`src/rtl/oblivious_write_bank_pkg.sv`:
```
// oblivious_write_bank_pkg: shared FSM state encoding and address-width helper
package oblivious_write_bank_pkg;

   typedef enum logic [1:0] {
      IDLE  = 2'd0,
      DRAIN = 2'd1,
      SWEEP = 2'd2,
      DONE  = 2'd3
   } state_t;

   function automatic int aw_for(input int depth);
      return (depth > 2) ? $clog2(depth) : 1;
   endfunction

endpackage

```
`src/rtl/oblivious_write_bank_onehot_decode.sv`:
```
// onehot_decode: gate-only binary-to-one-hot decoder (addr_i -> sel_o, one bit per entry)
module onehot_decode
   import oblivious_write_bank_pkg::*;
#(
   parameter int AW    = 2,
   parameter int DEPTH = 4
) (
   input  logic [AW-1:0]    addr_i,
   output logic [DEPTH-1:0] sel_o
);

   // Each select bit is an AND of per-bit XNORs against the entry index;
   // indices >= DEPTH have no output bit, so out-of-range addresses select nothing.
   for (genvar i = 0; i < DEPTH; i++) begin : g_sel
      localparam logic [AW-1:0] IDX = AW'(i);
      assign sel_o[i] = &(~(addr_i ^ IDX));
   end

endmodule

```
`src/rtl/oblivious_write_bank.sv`:
```
// oblivious_write_bank: data-oblivious register bank with one-write-per-cycle pipeline and clear sweep
//   clk/rst            rising-edge clock, async active-high reset
//   wr_valid/wr_ready  write handshake; wr_addr, wr_data the write payload
//   wr_ack             pulses when a write is visible in bank
//   clear_req          level request to zero all entries; clear_done pulses at sweep end
//   bank               all entries, entry i at [i*WIDTH +: WIDTH]
module oblivious_write_bank
   import oblivious_write_bank_pkg::*;
#(
   parameter int WIDTH = 8,
   parameter int DEPTH = 4,
   parameter int AW    = aw_for(DEPTH)
) (
   input  logic                   clk,
   input  logic                   rst,
   input  logic                   wr_valid,
   output logic                   wr_ready,
   input  logic [AW-1:0]          wr_addr,
   input  logic [WIDTH-1:0]       wr_data,
   output logic                   wr_ack,
   input  logic                   clear_req,
   output logic                   clear_done,
   output logic [DEPTH*WIDTH-1:0] bank
);

   localparam logic [AW-1:0] LAST = AW'(DEPTH - 1);

   state_t                 state_q, state_d;
   logic                   armed_q, armed_d;
   logic [AW-1:0]          cnt_q, cnt_d;
   logic                   s1_valid_q;
   logic [WIDTH-1:0]       s1_data_q;
   logic [DEPTH-1:0]       s1_sel_q;
   logic                   wr_ack_q, clear_done_q;
   logic [DEPTH*WIDTH-1:0] bank_q, bank_d;
   logic [DEPTH-1:0]       wr_sel, sw_sel, mask;
   logic [WIDTH-1:0]       upd_data;
   logic                   accept, sweeping;

   onehot_decode #(.AW(AW), .DEPTH(DEPTH)) u_wr_dec (.addr_i(wr_addr), .sel_o(wr_sel));
   onehot_decode #(.AW(AW), .DEPTH(DEPTH)) u_sw_dec (.addr_i(cnt_q),   .sel_o(sw_sel));

   assign wr_ready   = (state_q == IDLE) && !clear_req;
   assign accept     = wr_valid && wr_ready;
   assign sweeping   = (state_q == SWEEP);
   assign wr_ack     = wr_ack_q;
   assign clear_done = clear_done_q;
   assign bank       = bank_q;

   // The sweep reuses the write gate form with D=0; stage 1 is always empty during SWEEP.
   assign mask     = (s1_sel_q & {DEPTH{s1_valid_q}}) | (sw_sel & {DEPTH{sweeping}});
   assign upd_data = sweeping ? '0 : s1_data_q;

   always_comb begin
      bank_d = bank_q;
      for (int i = 0; i < DEPTH; i++)
         bank_d[i*WIDTH +: WIDTH] = ((upd_data ^ bank_q[i*WIDTH +: WIDTH]) & {WIDTH{mask[i]}})
                                    ^ bank_q[i*WIDTH +: WIDTH];
   end

   // armed_q blocks a second clear while clear_req stays high after DONE.
   always_comb begin
      state_d = state_q;
      armed_d = armed_q;
      cnt_d   = sweeping ? cnt_q + AW'(1) : '0;
      case (state_q)
         IDLE: begin
            armed_d = armed_q | !clear_req;
            state_d = (clear_req && armed_q) ? DRAIN : IDLE;
         end
         DRAIN: state_d = s1_valid_q ? DRAIN : SWEEP;
         SWEEP: state_d = (cnt_q == LAST) ? DONE : SWEEP;
         DONE: begin
            armed_d = 1'b0;
            state_d = IDLE;
         end
         default: state_d = IDLE;
      endcase
   end

   always_ff @(posedge clk or posedge rst) begin
      if (rst) begin
         state_q      <= IDLE;
         armed_q      <= 1'b1;
         cnt_q        <= '0;
         s1_valid_q   <= 1'b0;
         s1_data_q    <= '0;
         s1_sel_q     <= '0;
         wr_ack_q     <= 1'b0;
         clear_done_q <= 1'b0;
         bank_q       <= '0;
      end else begin
         state_q      <= state_d;
         armed_q      <= armed_d;
         cnt_q        <= cnt_d;
         s1_valid_q   <= accept;
         s1_data_q    <= wr_data;
         s1_sel_q     <= wr_sel;
         wr_ack_q     <= s1_valid_q;
         clear_done_q <= sweeping && (cnt_q == LAST);
         bank_q       <= bank_d;
      end
   end

endmodule

```
`config.mk`:
```
export PLATFORM = ihp-sg13g2
export DESIGN_NAME = oblivious_write_bank
export DESIGN_NICKNAME = d
export VERILOG_FILES = /design/src/rtl/oblivious_write_bank_pkg.sv /design/src/rtl/oblivious_write_bank_onehot_decode.sv /design/src/rtl/oblivious_write_bank.sv
export SDC_FILE = /design/constraint.sdc
export NUM_CORES = 1
export LEC_CHECK = 0
export ABC_CLOCK_PERIOD_IN_PS = 5000
export BUFFER_PORTS_ARGS = -buffer_cell sg13g2_buf_1
export CORE_MARGIN = 17
export CORE_UTILIZATION = 35
export DETAILED_ROUTE_END_ITERATION = 6
export PLACE_DENSITY_LB_ADDON = 0.2
export SYNTH_ARGS = -nofsm -noshare
export SYNTH_HDL_FRONTEND = slang
export SYNTH_SLANG_ARGS = --single-unit
```
`constraint.sdc`:
```
create_clock -name clk -period 5 [get_ports clk]
set_input_delay 1.5 -clock clk [delete_from_list [all_inputs] [get_ports clk]]
set_output_delay 1.5 -clock clk [all_outputs]
set_load 0.02 [all_outputs]
```
==> run metrics, run 1 <==
Synth cell types=18; Hold Slack=0.2815 ns; worst hold path type=reg2reg; Worst-Margin Slew=0.2011 ns; Metal3 routed WL=2885 um; die height=138.4 um; Synth Area per Inst=22.96 um2; via count=1362; CTS Hold Buffers Added=0; Post-synth top flop=dfrbpq_1; min Tclk post-route=3.361 ns; die width=138.4 um; DR DRC count=0; Clock Tree Buf Depth=2; status=finished, final reports clean; vias per inst=5.796; Starting Density=36.03%; synthesized instance count=166; # Taps=0; DR WL Metal4=69 um; placed cells=222; Worst-Skew Late Latency=0.23 ns; crit path kind=in2out; Final setup viols=0; largest net degree at the start of global routing=9; gr usage total=5.022%; syn_nets=180; P&R area growth vs syn=12.90%; CP Max Fanout=3; relative slew slack=91.98%; Max-Cap Viols=0; max-fanout violation count=0; largest area contributor in the netlist=dfrbpq_1; Site Rows=27; fin crit share=67.22%; Netlist Area Pre-Place=3812 um2; Sink Count=52; first-pass GRT wire length=10180 um; Metal2 wire length=3627 um; top layer reached by signal wires=Metal4; Final Routed Wirelength=6581 um; Post-CTS Setup Bufs=0; share of Yosys cell area claimed by the top area cell type=66.83%; TNS Setup=0 ns; initial DRC count=48; Routed Antenna Nets=0; IO Count=49; Slew Limit Fails=0; dpl hpwl=4972 um; Clock transition at path regs=0.05 ns; port bufs=48; Routed WL per cell=28.00 um; ratio of cells with drive above 1 in the final layout=5.532%; Critical Path End Type=output pin; Clock Tree Root=buf_4; H-tree levels=3; RSZ-0062 raised after global routing=false; register area share after synthesis=66.83%; ANT cells=0; Resized cells post-CTS=0; worst vdd ir=0.002024 V; Finished Cell Area=4304 um2; core box area=10580 um2; Synth Register Bits=52; Max Clock Freq=297.5 MHz; initial antenna violation count=0; Clock Skews=0.003688 ns; vias in the first global route=1532; Post-DP Area=4151 um2; critical path startpoint category=primary input; Final nets=247; Lkg Pwr=407.8 nW; 1st-pass router iterations=4; CP Data Arrival Time=1.86 ns; yosys warns=1; final hold violation count=0; die area=19140 um2; Placer Congestion=0.5002; WP data required=3.50 ns; Post-Layout Cell Count=235; gr ovfl total=0; TritonCTS clock tree=done; Total Power=1.171 mW; Pwr Density=272.2 nW/um2; TritonCTS buffer count=9; Synth area leaders=dfrbpq_1 67%, a21o_1 8.3%, and3_1 8.3%
## path summary, 6_finish.rpt
kind	slack [ns]	startpoint	depth (start not counted)	end
worst max-delay path	1.64	clear_req	3	wr_ready
worst min-delay path	0.28	s1_valid_q	0	wr_ack
worst max register to register	3.72	state_q[0]	6	bank[7]
worst min register to register	0.28	s1_valid_q	0	wr_ack
max in group asynchronous	2.53	rst	6	bank[30]
min in group asynchronous	1.61	rst	2	bank[6]
## cell type report
| cell class | count | area [um2] |
|---|---|---|
| Clock buffer | 9 | 130.6 |
| Clock inverter | 4 | 21.77 |
| Fill cell | 660 | 6278 |
| Inverter | 3 | 16.33 |
| Multi-Input combinational cell | 101 | 1109 |
| Sequential cell | 52 | 2547 |
| Timing Repair Buffer | 66 | 479.0 |
## worst max-delay path, cell delays in order
cell    delay [ns]
buf_1         0.06
nor3_1        0.14
buf_1         0.16
## layer usage
metal	global-route usage [%]	vias up
Metal3	7.649	9
Metal2	13.13	600
Metal1	-	753
Metal4	0	0
Metal5	0	-
## layout by cell type (no fill, tap or decap)
cell type / n
o21ai_1: 11
nor2b_1: 4
nand2_1: 1
inv_1: 7
nand3_1: 8
and3_1: 25
nor3_1: 1
dfrbpq_1: 52
a21o_1: 25
buf_1: 66
a21oi_2: 3
a21oi_1: 1
and2_1: 6
nand2b_1: 11
buf_4: 9
nor2b_2: 1
nor2_1: 4
## Yosys cell counts (4+ instances only)
cell,n
nor2_1,4
dfrbpq_1,52
and2_1,6
buf_2,6
o21ai_1,11
nor2b_1,4
nand2b_1,11
nand3_1,8
and3_1,25
a21o_1,25
## stage by stage
step,util [%],setup WS (ns)
after floorplan,-,1.732
after global placement,39.23,1.649
after detailed placement,39.23,1.639
after CTS,40.67,1.634
after global routing,40.67,1.597
final,40.67,1.639
## sequential cells by signal (all words and copies together), names as in the netlist
register and cells:
armed_q 1, bank 32, clear_done 1, cnt_q 2, s1_data_q 8, s1_sel_q 4
s1_valid_q 1, state_q 2, wr_ack 1
## cells by family (layout without fill, tap and decap cells)
kind of cell	Yosys count	in the layout	synth area share [%]
buffers and inverters	13	82	4.093
AO/OA/AOI/OAI	40	40	12.33
AND/OR/NAND/NOR	61	61	16.75
flip-flops	52	52	66.83
## power by group
group | internal (mW) | switching, mW
clock | 0.0687 | 0.0853
sequential | 0.725 | 0.0448
combinational | 0.0952 | 0.152
Note: power is estimated with default switching activity, not from simulation.
==> run 2, diff against run 1 <==
Settings changed: ABC_CLOCK_PERIOD_IN_PS 5000 to 3000.
Clock period 5 ns to 3 ns, I/O delays scaled along.
==> run metrics, run 2 (synthesis gave the netlist of run 1 again) <==
Lkg Pwr=406.7 nW (was 407.8 nW); gr usage total=4.917% (was 5.022%); Largest register FFs=32 (unchanged); Placer Congestion=0.4948 (was 0.5002); fin crit share=72.46%; CTS Hold Buffers Added=0 (unchanged); H-tree levels=3 (unchanged); status=finished, final reports clean (unchanged); Post-Layout Cell Count=235 (unchanged); Resized cells post-CTS=0 (unchanged); die area=19140 um2 (unchanged); TritonCTS clock tree=done (unchanged); Clock Tree Root=buf_4 (unchanged); Max Clock Freq=460.0 MHz; Critical Path Most Common Cell=buf_1 (unchanged); ratio of cells with drive above 1 in the final layout=5.957% (was 5.532%); multi-input logic area=1109 um2 (unchanged); DR DRC count=0 (unchanged); Worst-Margin Slew=0.2232 ns (was 0.2011 ns); 1st-pass router iterations=4 (unchanged); port bufs=48 (unchanged); TritonCTS buffer count=9 (unchanged); die width=138.4 um (unchanged); r2r endpoint=bank[8] (was bank[7]); reg2reg setup slack=1.79 ns (was 3.72 ns); ANT cells=0 (unchanged); max-fanout violation count=0 (unchanged); Starting Density=36.03% (unchanged); # Taps=0 (unchanged); RR Startpoint=state_q[0] (unchanged); Max-Cap Viols=0 (unchanged); CP Data Arrival Time=1.27 ns (was 1.86 ns); Post-CTS Setup Bufs=0 (unchanged); initial antenna violation count=0 (unchanged); fillers=663 (was 660); reg2reg path depth=6 (unchanged); CP Depth=3 (unchanged); most frequent cells in the layout=65 x buf_1, 52 x dfrbpq_1, 25 x and3_1, 25 x a21o_1 (was 66 x buf_1, 52 x dfrbpq_1, 25 x and3_1, 25 x a21o_1); min Tclk post-route=2.174 ns; Site Rows=27 (unchanged); Critical Path End Type=output pin (unchanged); crit path kind=in2out (unchanged); largest net degree at the start of global routing=9 (unchanged); most common cell after layout, fill and taps aside=buf_1 (unchanged); first-pass GRT wire length=10240 um (was 10180 um); Final Routed Wirelength=6592 um (was 6581 um); Buf/Inv on CP=2 (unchanged); placed cells=222 (unchanged); RSZ-0062 raised after global routing=false (unchanged); CP Max Fanout=3 (unchanged); hold path startpoint=armed_q (was s1_valid_q); Clock transition at path regs=0.04 ns (was 0.05 ns); flip-flop and latch area=2547 um2 (unchanged); via count=1384 (was 1362); relative slew slack=91.10% (was 91.98%); WP data required=2.10 ns (was 3.50 ns); Sink Count=52 (unchanged); vias in the first global route=1555 (was 1532); P&R area growth vs syn=12.95% (was 12.90%); Clock Skews=0.003450 ns (was 0.003688 ns); Hold EP=armed_q (was wr_ack); Clock Tree Buf Depth=2 (unchanged); Routed WL per cell=28.05 um (was 28.00 um); Hold Slack=0.2852 ns (was 0.2815 ns); Pwr Density=454.7 nW/um2 (was 272.2 nW/um2); Worst-Skew Late Latency=0.23 ns (about the same); Finished Core Util=40.69% (was 40.67%); core box area=10580 um2 (unchanged); Slew Limit Fails=0 (unchanged); CP max stage cell=buf_1 (unchanged); gr ovfl total=0 (unchanged); IO Count=49 (unchanged); die height=138.4 um (unchanged); dpl hpwl=4964 um (was 4972 um); Cell Chain, Critical Path=buf_1 -> nor3_1 -> buf_1 (unchanged); CP peak stage delay=0.17 ns (was 0.16 ns); hold path depth=2 (was 0); Final nets=247 (unchanged); worst hold path type=reg2reg (unchanged); worst vdd ir=0.002861 V (was 0.002024 V); final hold violation count=0 (unchanged); vias per inst=5.889 (was 5.796); critical path startpoint category=primary input (unchanged); TNS Setup=0 ns (unchanged); Crit path max-delay family=buffers and inverters (unchanged); Routed Antenna Nets=0 (unchanged); initial DRC count=47 (was 48); Total Power=1.958 mW (was 1.171 mW); Final setup viols=0 (unchanged)
-- run 2: area by class of cell --
type	count	area share, %
flip-flops and latches	52	59.17
inverters	3	0.3793
clock buffers	9	3.034
multi-input cells	101	25.75
repair buffers	66	11.17
clock inverters	4	0.5057
-- run 2: per-layer routing --
metal / track usage (%) / vias to the layer above / wire [um]
Metal1: - / 750 / -
Metal2: 12.57 / 621 / 3565
Metal3: 7.704 / 13 / 2958
Metal4: 0 / 0 / 69
Metal5: 0 / - / 0
-- run 2: where the power goes --
| group | switching, mW | internal, mW | total (mW) |
|---|---|---|---|
| sequential | 0.0748 | 1.21 | 1.28 |
| clock | 0.145 | 0.115 | 0.260 |
| combinational | 0.255 | 0.161 | 0.416 |
| total | 0.475 | 1.48 | 1.96 |
-- run 2: worst max path at each step --
stage / from / endpoint / slack, ns
2_1_floorplan: clear_req / wr_ready / 0.93
3_3_place_gp: clear_req / wr_ready / 0.85
6_report: clear_req / wr_ready / 0.83
3_5_place_dp: clear_req / wr_ready / 0.82
5_1_grt: clear_req / wr_ready / 0.78
4_1_cts: clear_req / wr_ready / 0.82
-- run 2: worst register-to-register path: stages, from the launching register on --
cell	delay (ns)
dfrbpq_1	0.26
nand2b_1	0.16
buf_1	0.14
buf_1	0.14
buf_1	0.17
and3_1	0.15
a21o_1	0.07
-- run 2: through the flow --
stage          cell area [um2]  worst slack, ns
6_report                  4306           0.8263
5_1_grt                   4306           0.7776
4_1_cts                   4306           0.8155
3_5_place_dp              4153           0.8199
3_3_place_gp              4153           0.8496
2_1_floorplan             3812           0.9318
==> run 3, diff against run 2 <==
Settings changed: ABC_CLOCK_PERIOD_IN_PS 3000 to 2000.
Clock period 3 ns to 2 ns, I/O delays scaled along.
==> run metrics, run 3 (synthesis gave the netlist of run 1 again) <==
Site Rows=27 (unchanged); Final setup viols=0 (unchanged); Clock transition at path regs=0.05 ns (was 0.04 ns); DR DRC count=0 (unchanged); dpl hpwl=5027 um (was 4964 um); Post-Layout Cell Count=238 (was 235); Metal2 wire length=3608 um (was 3565 um); Placer Congestion=0.4922 (was 0.4948); worst setup path end=wr_ready (unchanged); Clock Skews=0.002620 ns (was 0.003450 ns); DR WL Metal4=5 um (was 69 um); CTS Hold Buffers Added=0 (unchanged); Final nets=250 (was 247); most common cell after layout, fill and taps aside=buf_1 (unchanged); fillers=668 (was 663); Post-CTS Setup Bufs=0 (unchanged); pre-CTS setup slack=0.4370 ns (was 0.8199 ns); worst vdd ir=0.003693 V (was 0.002861 V); worst hold path type=reg2reg (unchanged); Sink Count=52 (unchanged); status=finished, final reports clean (unchanged); TritonCTS clock tree=done (unchanged); die area=19140 um2 (unchanged); TNS Setup=0 ns (unchanged); RSZ-0062 raised after global routing=false (unchanged); largest net degree at the start of global routing=9 (unchanged); die width=138.4 um (unchanged); Total Power=2.934 mW (was 1.958 mW); Max-Cap Viols=0 (unchanged); vias per inst=5.815 (was 5.889); vias in the first global route=1580 (was 1555); Largest register FFs=32 (unchanged); via count=1384 (unchanged); P_sw=0.7081 mW (was 0.4749 mW); IO Count=49 (unchanged); Metal3 routed WL=3050 um (was 2958 um); relative slew slack=91.30% (was 91.10%); most frequent cells in the layout=66 x buf_1, 52 x dfrbpq_1, 25 x and3_1, 25 x a21o_1 (was 65 x buf_1, 52 x dfrbpq_1, 25 x and3_1, 25 x a21o_1); ANT cells=0 (unchanged); TritonCTS buffer count=9 (unchanged); critical path startpoint category=primary input (unchanged); reg2reg path depth=6 (unchanged); 1st-pass router iterations=4 (unchanged); Critical Path End Type=output pin (unchanged); min Tclk post-route=1.567 ns; Resized cells post-CTS=0 (unchanged); initial DRC count=55 (was 47); reg2reg setup slack=0.76 ns (was 1.79 ns); gr ovfl total=0 (unchanged); placed cells=225 (was 222); share of power burned in registers=65.5% (about the same); H-tree levels=3 (unchanged); initial antenna violation count=0 (unchanged); # Taps=0 (unchanged); gr usage total=5.127% (was 4.917%); CP Max Fanout=3 (unchanged); RR Startpoint=state_q[0] (unchanged); min setup slack post-route=0.4330 ns (was 0.8263 ns); Clock Power Share=13.4% (was 13.3%); Routed WL per cell=28.00 um (was 28.05 um); Max Clock Freq=638.2 MHz; Clock Tree Buf Depth=2 (unchanged); Comb power frac=21.1% (was 21.2%); Internal=2.225 mW (was 1.483 mW); Critical Path Source=clear_req (unchanged); port bufs=48 (unchanged); Lkg Pwr=404.4 nW (was 406.7 nW); Slew Limit Fails=0 (unchanged); Routed Antenna Nets=0 (unchanged); switch share=24.14% (was 24.26%); Pwr Density=677.3 nW/um2 (was 454.7 nW/um2); fin crit share=78.35%; final hold violation count=0 (unchanged); Worst-Skew Late Latency=0.24 ns (was 0.23 ns); core box area=10580 um2 (unchanged); first-pass GRT wire length=10660 um (was 10240 um); CP Data Arrival Time=0.97 ns (was 1.27 ns); P&R area growth vs syn=13.61% (was 12.95%); Clock Tree Root=buf_4 (unchanged); WP data required=1.40 ns (was 2.10 ns); ratio of cells with drive above 1 in the final layout=6.723% (was 5.957%); Starting Density=36.03% (unchanged); Worst-Margin Slew=0.2182 ns (was 0.2232 ns); max-fanout violation count=0 (unchanged); crit path kind=in2out (unchanged); Final Routed Wirelength=6664 um (was 6592 um); r2r endpoint=bank[2] (was bank[8]); die height=138.4 um (unchanged)
[run 3: changes by cell type in the layout (fill, tap and decap cells not counted), sizes merged]
cell	before	now
buf	75	78
[run 3: worst min-delay path by stage]
stage               start  slack (ns)  cells after the start      end
5_1_grt           armed_q        0.31                      2  armed_q
3_3_place_gp      armed_q        0.27                      2  armed_q
6_report       s1_valid_q        0.28                      0   wr_ack
4_1_cts           armed_q        0.29                      2  armed_q
3_5_place_dp      armed_q        0.28                      2  armed_q
2_1_floorplan  s1_valid_q        0.24                      0   wr_ack
[run 3: through the flow]
step,hold WS [ns],utilization (%),area [um2]
after floorplan,0.2382,-,3812
after global placement,0.2742,39.49,4179
after detailed placement,0.2756,39.49,4179
after CTS,0.2892,40.93,4331
after global routing,0.3093,40.93,4331
final,0.2804,40.93,4331
[run 3: layout make-up]
class	count	area, um2	area share (%)
Clock buffer	9	130.6	3.016
Clock inverter	4	21.77	0.5027
Timing Repair Buffer	69	506.2	11.69
Multi-Input combinational cell	101	1109	25.60
Sequential cell	52	2547	58.82
Inverter	3	16.33	0.3770
[run 3: power by group through the flow]
stage	Sequential [mW]	Clock, mW	Combinational [mW]
after CTS	1.93	0.408	0.634
after detailed placement	1.95	0	0.631
after global placement	1.95	0	0.630
after global routing	1.95	0.439	0.689
final	1.92	0.392	0.620
after floorplan	2.06	0	0.333
[run 3: worst max-delay path: stages]
cell	delay (ns)
buf_1	0.06
nor3_1	0.14
buf_1	0.17
[run 3: routing by layer]
layer   global-route usage [%]  part of all wire, %
Metal2                   12.79                   54
Metal3                   8.269                   46
Metal4                       0                0.075
Metal5                       0                    0
